`src/rtl/scoreboard_pkg.sv`:
```
// Shared scoreboard types and BCD constants.
// Also used by the downstream 7-segment decoder side.
package scoreboard_pkg;

    localparam int BCD_W = 4;
    localparam logic [BCD_W-1:0] BCD_MAX = 4'd9;

    typedef enum logic [1:0] {
        IDLE,
        INC,
        DEC
    } state_t;

endpackage

```
`src/rtl/bcd_digit_step.sv`:
```
// One BCD digit stepped by +1 or -1 with ripple carry/borrow.
// Purely combinational; carry takes precedence over borrow.
module bcd_digit_step
    import scoreboard_pkg::*;
(
    input  logic [BCD_W-1:0] digit,
    input  logic             carry_in,
    input  logic             borrow_in,
    output logic [BCD_W-1:0] digit_next,
    output logic             carry_out,
    output logic             borrow_out
);

    always_comb begin
        digit_next = digit;
        carry_out  = 1'b0;
        borrow_out = 1'b0;
        if (carry_in) begin
            if (digit == BCD_MAX) begin
                digit_next = '0;
                carry_out  = 1'b1;
            end else begin
                digit_next = digit + 1'b1;
            end
        end else if (borrow_in) begin
            if (digit == '0) begin
                digit_next = BCD_MAX;
                borrow_out = 1'b1;
            end else begin
                digit_next = digit - 1'b1;
            end
        end
    end

endmodule

```
`src/rtl/score_bcd_accum.sv`:
```
// Per-team 3-digit BCD score register driven by +1/+2/+3, -1 and clear buttons.
// Multi-point adds step one unit per clock so digits stay legal BCD.
module score_bcd_accum
    import scoreboard_pkg::*;
#(
    parameter int MAX_SCORE = 199,
    parameter bit WRAP      = 1'b0
) (
    input  logic             clk,
    input  logic             rst_n,
    input  logic             add1_i,
    input  logic             add2_i,
    input  logic             add3_i,
    input  logic             sub1_i,
    input  logic             clear_i,
    output logic [BCD_W-1:0] hund_o,
    output logic [BCD_W-1:0] tens_o,
    output logic [BCD_W-1:0] ones_o,
    output logic             busy_o,
    output logic             limit_o
);

    localparam logic [BCD_W-1:0] MAX_H = BCD_W'(MAX_SCORE / 100);
    localparam logic [BCD_W-1:0] MAX_T = BCD_W'((MAX_SCORE / 10) % 10);
    localparam logic [BCD_W-1:0] MAX_O = BCD_W'(MAX_SCORE % 10);

    state_t state;
    logic [1:0] remaining;
    logic [4:0] btn;
    logic [4:0] prev;
    logic [4:0] ev;
    logic [BCD_W-1:0] cur [3];
    logic [BCD_W-1:0] nxt [3];
    logic [3:0] carry;
    logic [3:0] borrow;
    logic at_max;

    // bit order: clear, sub1, add3, add2, add1
    assign btn = {clear_i, sub1_i, add3_i, add2_i, add1_i};
    assign ev  = btn & ~prev;

    assign cur[0] = ones_o;
    assign cur[1] = tens_o;
    assign cur[2] = hund_o;

    assign carry[0]  = (state == INC);
    assign borrow[0] = (state == DEC);

    for (genvar g = 0; g < 3; g++) begin : g_dig
        bcd_digit_step u_step (
            .digit      (cur[g]),
            .carry_in   (carry[g]),
            .borrow_in  (borrow[g]),
            .digit_next (nxt[g]),
            .carry_out  (carry[g+1]),
            .borrow_out (borrow[g+1])
        );
    end

    // carry out of the hundreds digit can only happen at 999, already the limit
    assign at_max = ((hund_o == MAX_H) && (tens_o == MAX_T) &&
                     (ones_o == MAX_O)) || carry[3];

    always_ff @(posedge clk or negedge rst_n) begin
        if (!rst_n) begin
            prev      <= '1;
            state     <= IDLE;
            remaining <= '0;
            hund_o    <= '0;
            tens_o    <= '0;
            ones_o    <= '0;
            busy_o    <= 1'b0;
            limit_o   <= 1'b0;
        end else begin
            prev    <= btn;
            limit_o <= 1'b0;
            case (state)
                IDLE: begin
                    if (ev[4]) begin
                        hund_o <= '0;
                        tens_o <= '0;
                        ones_o <= '0;
                    end else if (ev[3]) begin
                        state <= DEC;
                    end else if (ev[2]) begin
                        remaining <= 2'd3;
                        state     <= INC;
                        busy_o    <= 1'b1;
                    end else if (ev[1]) begin
                        remaining <= 2'd2;
                        state     <= INC;
                        busy_o    <= 1'b1;
                    end else if (ev[0]) begin
                        remaining <= 2'd1;
                        state     <= INC;
                        busy_o    <= 1'b1;
                    end
                end
                INC: begin
                    if (ev[4]) begin
                        hund_o    <= '0;
                        tens_o    <= '0;
                        ones_o    <= '0;
                        remaining <= '0;
                        state     <= IDLE;
                        busy_o    <= 1'b0;
                    end else if (at_max && !WRAP) begin
                        limit_o   <= 1'b1;
                        remaining <= '0;
                        state     <= IDLE;
                        busy_o    <= 1'b0;
                    end else begin
                        if (at_max) begin
                            limit_o <= 1'b1;
                            hund_o  <= '0;
                            tens_o  <= '0;
                            ones_o  <= '0;
                        end else begin
                            hund_o <= nxt[2];
                            tens_o <= nxt[1];
                            ones_o <= nxt[0];
                        end
                        remaining <= remaining - 2'd1;
                        if (remaining == 2'd1) begin
                            state  <= IDLE;
                            busy_o <= 1'b0;
                        end
                    end
                end
                DEC: begin
                    // a borrow out of hundreds means the score was 000
                    if (!borrow[3]) begin
                        hund_o <= nxt[2];
                        tens_o <= nxt[1];
                        ones_o <= nxt[0];
                    end
                    state <= IDLE;
                end
                default: state <= IDLE;
            endcase
        end
    end

endmodule

```
`config.mk`:
```
export PLATFORM = asap7
export DESIGN_NAME = score_bcd_accum
export DESIGN_NICKNAME = d
export VERILOG_FILES = /design/src/rtl/scoreboard_pkg.sv /design/src/rtl/bcd_digit_step.sv /design/src/rtl/score_bcd_accum.sv
export SDC_FILE = /design/constraint.sdc
export NUM_CORES = 1
export LEC_CHECK = 0
export ABC_AREA = 0
export BUFFER_PORTS_ARGS = -buffer_cell BUFx3_ASAP7_75t_R
export CAP_MARGIN = 0
export CORE_MARGIN = 3
export CORE_UTILIZATION = 64
export CORNER = BC
export DETAILED_ROUTE_END_ITERATION = 10
export GPL_ROUTABILITY_DRIVEN = 0
export PLACE_DENSITY_LB_ADDON = 0.2
export SYNTH_ARGS = -nofsm -noshare
export SYNTH_HDL_FRONTEND = slang
export SYNTH_HIERARCHICAL = 1
export SYNTH_MINIMUM_KEEP_SIZE = 0
export SYNTH_SLANG_ARGS = --single-unit
```
`constraint.sdc`:
```
# times in ps, capacitances in fF
create_clock -name clk -period 1219 [get_ports clk]
set_input_delay 182.85 -clock clk [delete_from_list [all_inputs] [get_ports clk]]
set_output_delay 182.85 -clock clk [all_outputs]
set_load 0.5 [all_outputs]
```
==> results of run 1 <==
-- cell families after synthesis --
family                    Yosys count  synth area share
other                               1           0.00156
buffers and inverters              59             0.159
xor gates and xnor gates            3            0.0172
AOI/OAI and AO/OA                  65             0.252
and+or+nand+nor                    73             0.259
DFF                                23             0.311
-- flip-flops by register name (all words and copies together) (netlist names) --
name	flops
ones_o	4
tens_o	4
prev	5
remaining	2
limit_o	1
hund_o	4
state	2
busy_o	1
-- stage by stage --
step / total power, mW / util
after floorplan: 0.0897 / -
after global placement: 0.0920 / 0.728
after detailed placement: 0.0927 / 0.728
after CTS: 0.105 / 0.736
after global routing: 0.109 / 0.736
final: 0.105 / 0.736
-- power groups by stage --
stage | Clock (mW) | Combinational, mW | Sequential [mW]
5_1_grt | 0.0136 | 0.0630 | 0.0325
4_1_cts | 0.0128 | 0.0601 | 0.0321
2_1_floorplan | 0 | 0.0579 | 0.0318
3_5_place_dp | 0 | 0.0599 | 0.0328
3_3_place_gp | 0 | 0.0593 | 0.0328
6_report | 0.0128 | 0.0603 | 0.0322
-- routing by layer --
metal / track usage / wire length, um
M7: 0 / 0
M5: 0.0165 / 27
M6: 0 / 0
M4: 0.0110 / 56
M3: 0.0745 / 261
M2: 0.0883 / 198
-- cells in the mapped netlist, drive strengths merged --
cell       number
NOR2            8
NAND3           1
OR4             7
AO22            1
NOR3            1
AOI22           2
OR5             1
AO222           4
AO21           38
INV            42
OR2             2
DFFASRHQN      23
OA21            2
BUF            17
NAND2          11
AO32            1
TIEHI           1
OR3             7
XNOR2           3
AND3           11
AOI21           1
OA211          10
AO33            3
AND4           20
AND5            4
OAI21           3
-- path summary, 6_finish.rpt --
| check | start | end | slack, ps | depth (start not counted) |
|---|---|---|---|---|
| min | remaining[0]$_DFFE_PN0P_ | remaining[0]$_DFFE_PN0P_ | 39 | 1 |
| min in group asynchronous | rst_n | ones_o[3]$_DFFE_PN0P_ | 148 | 1 |
| max | state[0]$_DFFE_PN0P_ | ones_o[2]$_DFFE_PN0P_ | 746 | 18 |
| max in group asynchronous | rst_n | prev[3]$_DFF_PN1_ | 1041 | 1 |
| min reg2reg | remaining[0]$_DFFE_PN0P_ | remaining[0]$_DFFE_PN0P_ | 39 | 1 |
| max reg2reg | state[0]$_DFFE_PN0P_ | ones_o[2]$_DFFE_PN0P_ | 746 | 18 |
-- area by class of cell --
type	count	area, um^2	area share
Multi-Input combinational cell	141	14.8	0.492
Sequential cell	23	8.72	0.290
Inverter	42	2.17	0.0722
Timing Repair Buffer	20	1.75	0.0581
Tap cell	46	1.34	0.0446
Tie cell	23	1.01	0.0334
Clock buffer	4	0.292	0.00969
-- worst reg2reg max path, stage by stage, from the launching register on --
cell	delay (ps)
DFFASRHQNx1	57
INVx2	17
NAND2x1	15
INVx1	34
OR3x1	33
OR4x1	27
INVx1	17
INVx1	12
OR3x1	23
OR4x1	27
INVx1	16
INVx1	12
OR3x1	23
OR4x1	28
INVx1	7
INVx1	5
AO22x1	43
NAND2x2	39
AO21x2	26
==> metrics, run 1 <==
status=complete, no violations; CTS clk-pin slew, worst paths=27 ps; Netlist Area Pre-Place=~28 um^2; crit start category=flop; critical path, cell by cell=INVx2, NAND2x1, INVx1, OR3x1, OR4x1, INVx1, INVx1, OR3x1, OR4x1, INVx1, INVx1, OR3x1, OR4x1, INVx1, INVx1, AO22x1, NAND2x2, AO21x2; Synth area leaders=DFFASRHQNx1 (31%), AO21x1 (6.9%), BUFx6f (6.8%); share of layout cells above drive strength 1=0.340; Worst Path Buf+Inv=8; Power Internal=about 0.057 mW; post-route cell area=30.1 um^2; DIE AREA=159 um^2; IO Count=21; Synth Warn #=35; total core area=between 40 and 50 um^2; Layout Nets=between 200 and 300; die width=12.6 um; largest net degree at the start of global routing=24; clk_skew=2.85 ps; syn_area_per_cell=~0.13 um^2; Power Dens Cells=roughly 3500 nW/um^2; # DRC=0; Leak=between 15 and 20 nW; Critical Path Sink Type=flop; final setup violation count=0; Place WS=between 700 and 800 ps; average routed wire per standard cell=~1.8 um; clock root cell=BUFx2; delay of the slowest critical-path stage=about 57 ps; vias in the first global route=between 1500 and 2000; n_diodes=0; Comb pwr share=0.573; count of pins over their slew limit=0; Congestion Overflow GR=0; min-delay worst type=reg2reg; CTS H-Tree Depth=1; number of cell rows=23; post-synthesis register bit count=23; Sw Ratio=0.456; Synth Instances=224; CTS Buffer Depth=2; Area growth, synth to finish=7.33%; CTS Sinks=23; slowest CP cell=DFFASRHQNx1; filler instances=240; drt first pass iters=2; most frequent cells in the layout=INVx1 (30), DFFASRHQNx1 (23), TIEHIx1 (23), AO21x1 (22), BUFx3 (20); vias per cell=~7.2; sw power=about 0.048 mW; Fin. Hold Viols=0; Final period util=0.388; critical path class=reg2reg; Initial Util=0.685; Clock Power Share=0.121; Post-Route WL=544 um; Crit path top cell by count=INVx1; detailed-route via count=2162; RSZ-0062 raised after global routing=false; PortBufs=20; worst path required time=~1200 ps; Critical Path Fanout Max=13; Cell variety after synth=36; first-pass GRT wire length=just under 900 um; commonest non-fill, non-tap cell in the layout=INVx1; hold buffer count at cts=0; sequential-to-total area share from yosys stat=0.311; CTS buffer count=3; sequential power share=0.306; TritonCTS clock tree=done; post-cts resize count=0; crit path DAT=between 400 and 500 ps; Post-CTS Setup Inserts=0; CP delay by family, top=simple AND/OR/NAND/NOR gates; drt first-iter violations=~120; slew margin rel.=0.761; DPL Wire Length=just over 400 um; post-synth top area cell=DFFASRHQNx1; Routed Antenna Nets=0; fin crit period=approximately 470 ps; dpl cells=between 200 and 300; Worst VDD drop=around 0.96 mV; top-area cell type share of the netlist area=0.311; die height=between 10 and 15 um; Hold Slack=~40 ps; Max Fclk=~2.1 GHz; Cell Area, Placed=between 20 and 30 um^2; maxcap violations=0; Tightest Pin Transition=76.5 ps; setup tns final=0 ps; Clock Latency Late Sink=roughly 36 ps; final setup margin=between 700 and 800 ps; GRT Util Overall=0.0392; final std cells w/o fill=about 300
No activity file was read; power rests on OpenSTA's default activity.
==> run 2: changes to the inputs <==
- CORE_UTILIZATION: 64 -> 54
- clock period: 1219 -> 430 ps (I/O delays scaled with it)
==> run 2 against run 1 <==
- first-iteration DRC count fell by 2.5%
- utilization shrank 10 points
- sequential share of layout area fell by 0.44 points
- power increased to 2.9 times the previous value
- final cell count up 2.7%
- clock skew is 0.42 ps higher
- final area rose by 1.6%
- register-to-register slack got worse by 720 ps
- sequential power grew to 2.8 times the previous value
- highest routed layer unchanged
==> metrics, run 2 (same netlist as run 1, synthesis figures left out) <==
status=complete, no violations; Post-Route WL=550 um; CTS Buffer Depth=2; Tightest Pin Transition=between 60 and 70 ps; crit path DAT=438 ps; drt first pass iters=3; CP startpoint=state[0]$_DFFE_PN0P_; CTS Sinks=23; IO Count=21; TritonCTS clock tree=done; Leak=around 19 nW; Post-CTS Setup Inserts=0; CTS clk-pin slew, worst paths=around 28 ps; Initial Util=0.583; hold buffer count at cts=0; Critical Path Sink Type=flop; CTS buffer count=3; largest net degree at the start of global routing=24; worst path required time=roughly 460 ps; M2 Wirelength=between 200 and 250 um; Area growth, synth to finish=9.00%; fin crit period=405 ps; r2r worst-path depth=19; number of cell rows=25; most frequent cells in the layout=INVx1 (30), BUFx3 (24), DFFASRHQNx1 (23), TIEHIx1 (23), AO21x1 (22); total core area=between 40 and 50 um^2; Max Fclk=between 2 and 2.5 GHz; Fin. Hold Viols=0; min-delay worst type=in2reg; Routed Antenna Nets=0; final setup violation count=0; clk_skew=3.28 ps; M3 Wirelength=268 um; vias per cell=6.91; GRT Util Overall=0.0376; Hold Path End=prev[0]$_DFF_PN1_; clock root cell=BUFx2; maxcap violations=0; Comb pwr share=0.585; max reg flops=5; slew margin rel.=0.791; crit start category=flop; Largest Register=prev; n_diodes=0; Clock Latency Late Sink=36 ps; CTS H-Tree Depth=1; r2r startpoint=state[0]$_DFFE_PN0P_; final setup margin=about 25 ps; share of layout cells above drive strength 1=0.350; first-pass GRT wire length=904 um; Cell Area, Placed=30.3 um^2; die height=~13 um; Place WS=around 31 ps; Power Dens Cells=approximately 10000 nW/um^2; worst reg2reg path endpoint=ones_o[1]$_DFFE_PN0P_; detailed-route via count=2120; flop2flop setup slack=around 25 ps; average routed wire per standard cell=~1.8 um; sequential power share=0.296; WL M4=53 um; PortBufs=20; Layout Nets=approximately 270; count of pins over their slew limit=0; DPL Wire Length=a little over 400 um; hold depth=1; die width=around 13 um; DIE AREA=174 um^2; hold wc startpoint=add1_i; Congestion Overflow GR=0; sw power=approximately 0.14 mW; Sw Ratio=0.449; vias in the first global route=a little under 2000; filler instances=300; Power Internal=about 0.17 mW; setup tns final=0 ps; Critical Path Fanout Max=12; # DRC=0; post-route cell area=30.6 um^2; critical path class=reg2reg; Final period util=0.943; commonest non-fill, non-tap cell in the layout=INVx1; RSZ-0062 raised after global routing=false; Clock Power Share=0.119; post-cts resize count=0; Worst VDD drop=2.66 mV; drt first-iter violations=~120
## run 2: changes by cell type in the layout (fill, tap and decap cells not counted)
cell,before,now
BUFx3,20,24
## run 2: power by group through the flow
stage | logic (mW) | registers (mW) | clock network [mW]
global placement | 0.178 | 0.0924 | 0
floorplan | 0.164 | 0.0902 | 0
finish | 0.179 | 0.0905 | 0.0363
global route | 0.187 | 0.0919 | 0.0391
detailed placement | 0.178 | 0.0927 | 0
CTS | 0.179 | 0.0907 | 0.0369
## run 2: worst max-delay path by stage
stage / to / slack (ps) / cells after the start
4_1_cts: ones_o[1]$_DFFE_PN0P_ / 27 / 19
5_1_grt: tens_o[0]$_DFFE_PN0P_ / 6 / 19
2_1_floorplan: tens_o[3]$_DFFE_PN0P_ / 26 / 20
3_5_place_dp: ones_o[1]$_DFFE_PN0P_ / 31 / 19
3_3_place_gp: tens_o[0]$_DFFE_PN0P_ / 36 / 19
6_report: ones_o[1]$_DFFE_PN0P_ / 25 / 19
## run 2: critical path, stage by stage (launching register included)
cell,delay (ps)
DFFASRHQNx1,56
INVx2,16
NAND2x1,15
INVx1,10
OR3x1,23
OR4x1,26
INVx1,18
INVx1,12
OR3x1,23
OR4x1,27
INVx1,17
INVx1,12
OR3x1,23
OR4x1,27
INVx1,7
INVx1,5
AO22x1,24
BUFx3,23
AND4x2,17
AO21x1,16
## run 2: area by class of cell
type                            count  area, um^2  area share
Inverter                           42        2.17      0.0711
Clock buffer                        4       0.292     0.00954
Sequential cell                    23        8.72       0.285
Multi-Input combinational cell    141        14.8       0.485
Tap cell                           50        1.46      0.0477
Tie cell                           23        1.01      0.0329
Timing Repair Buffer               24        2.10      0.0687
## run 2: per-stage QoR
step	power [mW]	util	std cells	hold WS (ps)
3_3_place_gp	0.270	0.629	303	38.7
5_1_grt	0.318	0.635	307	21.2
6_report	0.305	0.635	307	24.1
4_1_cts	0.306	0.635	307	24.1
2_1_floorplan	0.254	-	246	37.2
3_5_place_dp	0.271	0.629	303	40.6
## run 2: layer usage
layer,global-route usage,part of all wire,vias to the layer above
M1,-,-,844
M2,0.0833,0.37,1144
M3,0.0722,0.49,116
M4,0.00917,0.096,16
M5,0.0173,0.047,0
M6,0,0,0
M7,0,0,-
==> run 3: changes to the inputs <==
- CORE_UTILIZATION: 54 -> 64
- clock period: 430 -> 503 ps (I/O delays scaled with it)
==> run 3 against run 2 <==
- largest cell class unchanged
- count of clock-buffer cells in the layout unchanged
- non-clock buffer count decreased by 3
- combinational power decreased by 17%
==> metrics, run 3 (same netlist as run 1, synthesis figures left out) <==
status=complete, no violations; Congestion Overflow GR=0; CTS Buffer Depth=2; Critical Path Fanout Max=13; DPL Wire Length=423 um; filler instances=around 250; die height=12.6 um; PortBufs=20; critical path class=reg2reg; Hold Path End=prev[0]$_DFF_PN1_; Pwr Total=~0.26 mW; average routed wire per standard cell=between 1.5 and 2 um; count of pins over their slew limit=0; detailed-route via count=around 2100; slowest CP cell=DFFASRHQNx1; hold depth=1; busiest layer in global routing=M2; Leak=between 15 and 20 nW; number of cell rows=23; Final period util=0.897; critical path, cell by cell=NOR2x1, INVx1, OR3x1, OR4x1, INVx1, INVx1, OR3x1, OR4x1, INVx1, INVx1, OR3x1, OR4x1, INVx1, INVx1, AO22x1, NAND2x2, AO21x2; flop2flop setup slack=around 52 ps; min-delay worst type=in2reg; largest net degree at the start of global routing=24; clock root cell=BUFx2; Clock Latency Late Sink=36 ps; maxcap violations=0; Crit path top cell by count=INVx1; GRT Util Overall=0.0400; M4 usage=0.00956; fin crit period=around 450 ps; CTS buffer count=3; M3 Track Usage GR=0.0813; first-pass GRT wire length=between 800 and 900 um; Area growth, synth to finish=7.65%; Power Dens Cells=about 8500 nW/um^2; crit path DAT=~470 ps; Place WS=about 62 ps; Max Fclk=between 2 and 2.5 GHz; setup tns final=0 ps; CTS clk-pin slew, worst paths=~29 ps; TritonCTS clock tree=done; CTS H-Tree Depth=1; r2r startpoint=state[1]$_DFFE_PN0P_; hold wc startpoint=add1_i; clk_skew=around 3.5 ps; most frequent cells in the layout=INVx1 (30), DFFASRHQNx1 (23), TIEHIx1 (23), AO21x1 (22), BUFx3 (21); drt first pass iters=4; IO Count=21; Initial Util=0.685; Post-CTS Setup Inserts=0; vias in the first global route=between 1500 and 2000; Critical Path Sink Type=flop; DIE AREA=159 um^2; Tightest Pin Transition=between 70 and 80 ps; share of layout cells above drive strength 1=0.343; Routed Antenna Nets=0; Post-Route WL=around 540 um; final setup margin=51.8 ps; drt first-iter violations=174; worst path required time=526 ps; Layout Nets=~260; Fin. Hold Viols=0; delay of the slowest critical-path stage=roughly 67 ps; M2 usage=0.0859; total core area=approximately 40 um^2; r2r worst-path depth=17; die width=roughly 13 um; CTS Sinks=23; max reg flops=5; hold buffer count at cts=0; post-cts resize count=0; final setup violation count=0; crit start category=flop; worst reg2reg path endpoint=ones_o[0]$_DFFE_PN0P_; # DRC=0; RSZ-0062 raised after global routing=false; Worst VDD drop=between 2 and 3 mV; vias per cell=just over 7; Largest Register=prev; commonest non-fill, non-tap cell in the layout=INVx1; n_diodes=0; slew margin rel.=0.773
[run 3: changes by cell type in the layout (fill, tap and decap cells not counted)]
cell	delta
BUFx3	-3
[run 3: area by class of cell]
cell class / count / area [um^2] / share of cell area
sequential: 23 / 8.72 / 0.289
clock buffer: 4 / 0.292 / 0.00966
inverter: 42 / 2.17 / 0.0720
tie: 23 / 1.01 / 0.0333
multi-input combinational: 141 / 14.8 / 0.491
timing repair buffer: 21 / 1.84 / 0.0609
tap: 46 / 1.34 / 0.0444
[run 3: stage by stage]
| step | instances | instance area (um^2) | util | hold WS [ps] |
|---|---|---|---|---|
| after floorplan | 246 | 29.0 | - | 37.2 |
| after global placement | 296 | 29.9 | 0.731 | 38.5 |
| after detailed placement | 296 | 29.9 | 0.731 | 38.6 |
| after CTS | 300 | 30.2 | 0.738 | 35.4 |
| after global routing | 300 | 30.2 | 0.738 | 33.6 |
| final | 300 | 30.2 | 0.738 | 35.4 |
[run 3: report_power, final]
| part | total, mW | internal [mW] | switching, mW |
|---|---|---|---|
| clock network | 0.0309 | 0.0107 | 0.0202 |
| registers | 0.0778 | 0.0657 | 0.0122 |
| logic | 0.148 | 0.0636 | 0.0839 |
| total | 0.256 | 0.140 | 0.116 |
[run 3: critical path: cells and delay by family, from the launching register on]
family | cells | cell delay (ps)
compound gates | 2 | 65
buf+inv | 7 | 82
simple gates | 8 | 219
flops | 1 | 67
[run 3: worst max path at each step]
stage	start	end	slack (ps)	depth (start not counted)
final	state[1]$_DFFE_PN0P_	ones_o[0]$_DFFE_PN0P_	52	17
after global routing	state[0]$_DFFE_PN0P_	ones_o[0]$_DFFE_PN0P_	33	18
after CTS	state[1]$_DFFE_PN0P_	ones_o[0]$_DFFE_PN0P_	56	17
after detailed placement	state[1]$_DFFE_PN0P_	tens_o[0]$_DFFE_PN0P_	62	17
after global placement	state[1]$_DFFE_PN0P_	ones_o[0]$_DFFE_PN0P_	69	17
after floorplan	state[0]$_DFFE_PN0P_	tens_o[3]$_DFFE_PN0P_	99	20
[run 3: routing by layer]
layer	part of all wire	wire length, um
M7	0	0
M6	0	0
M4	0.10	54
M3	0.51	274
M2	0.34	185
M5	0.050	27
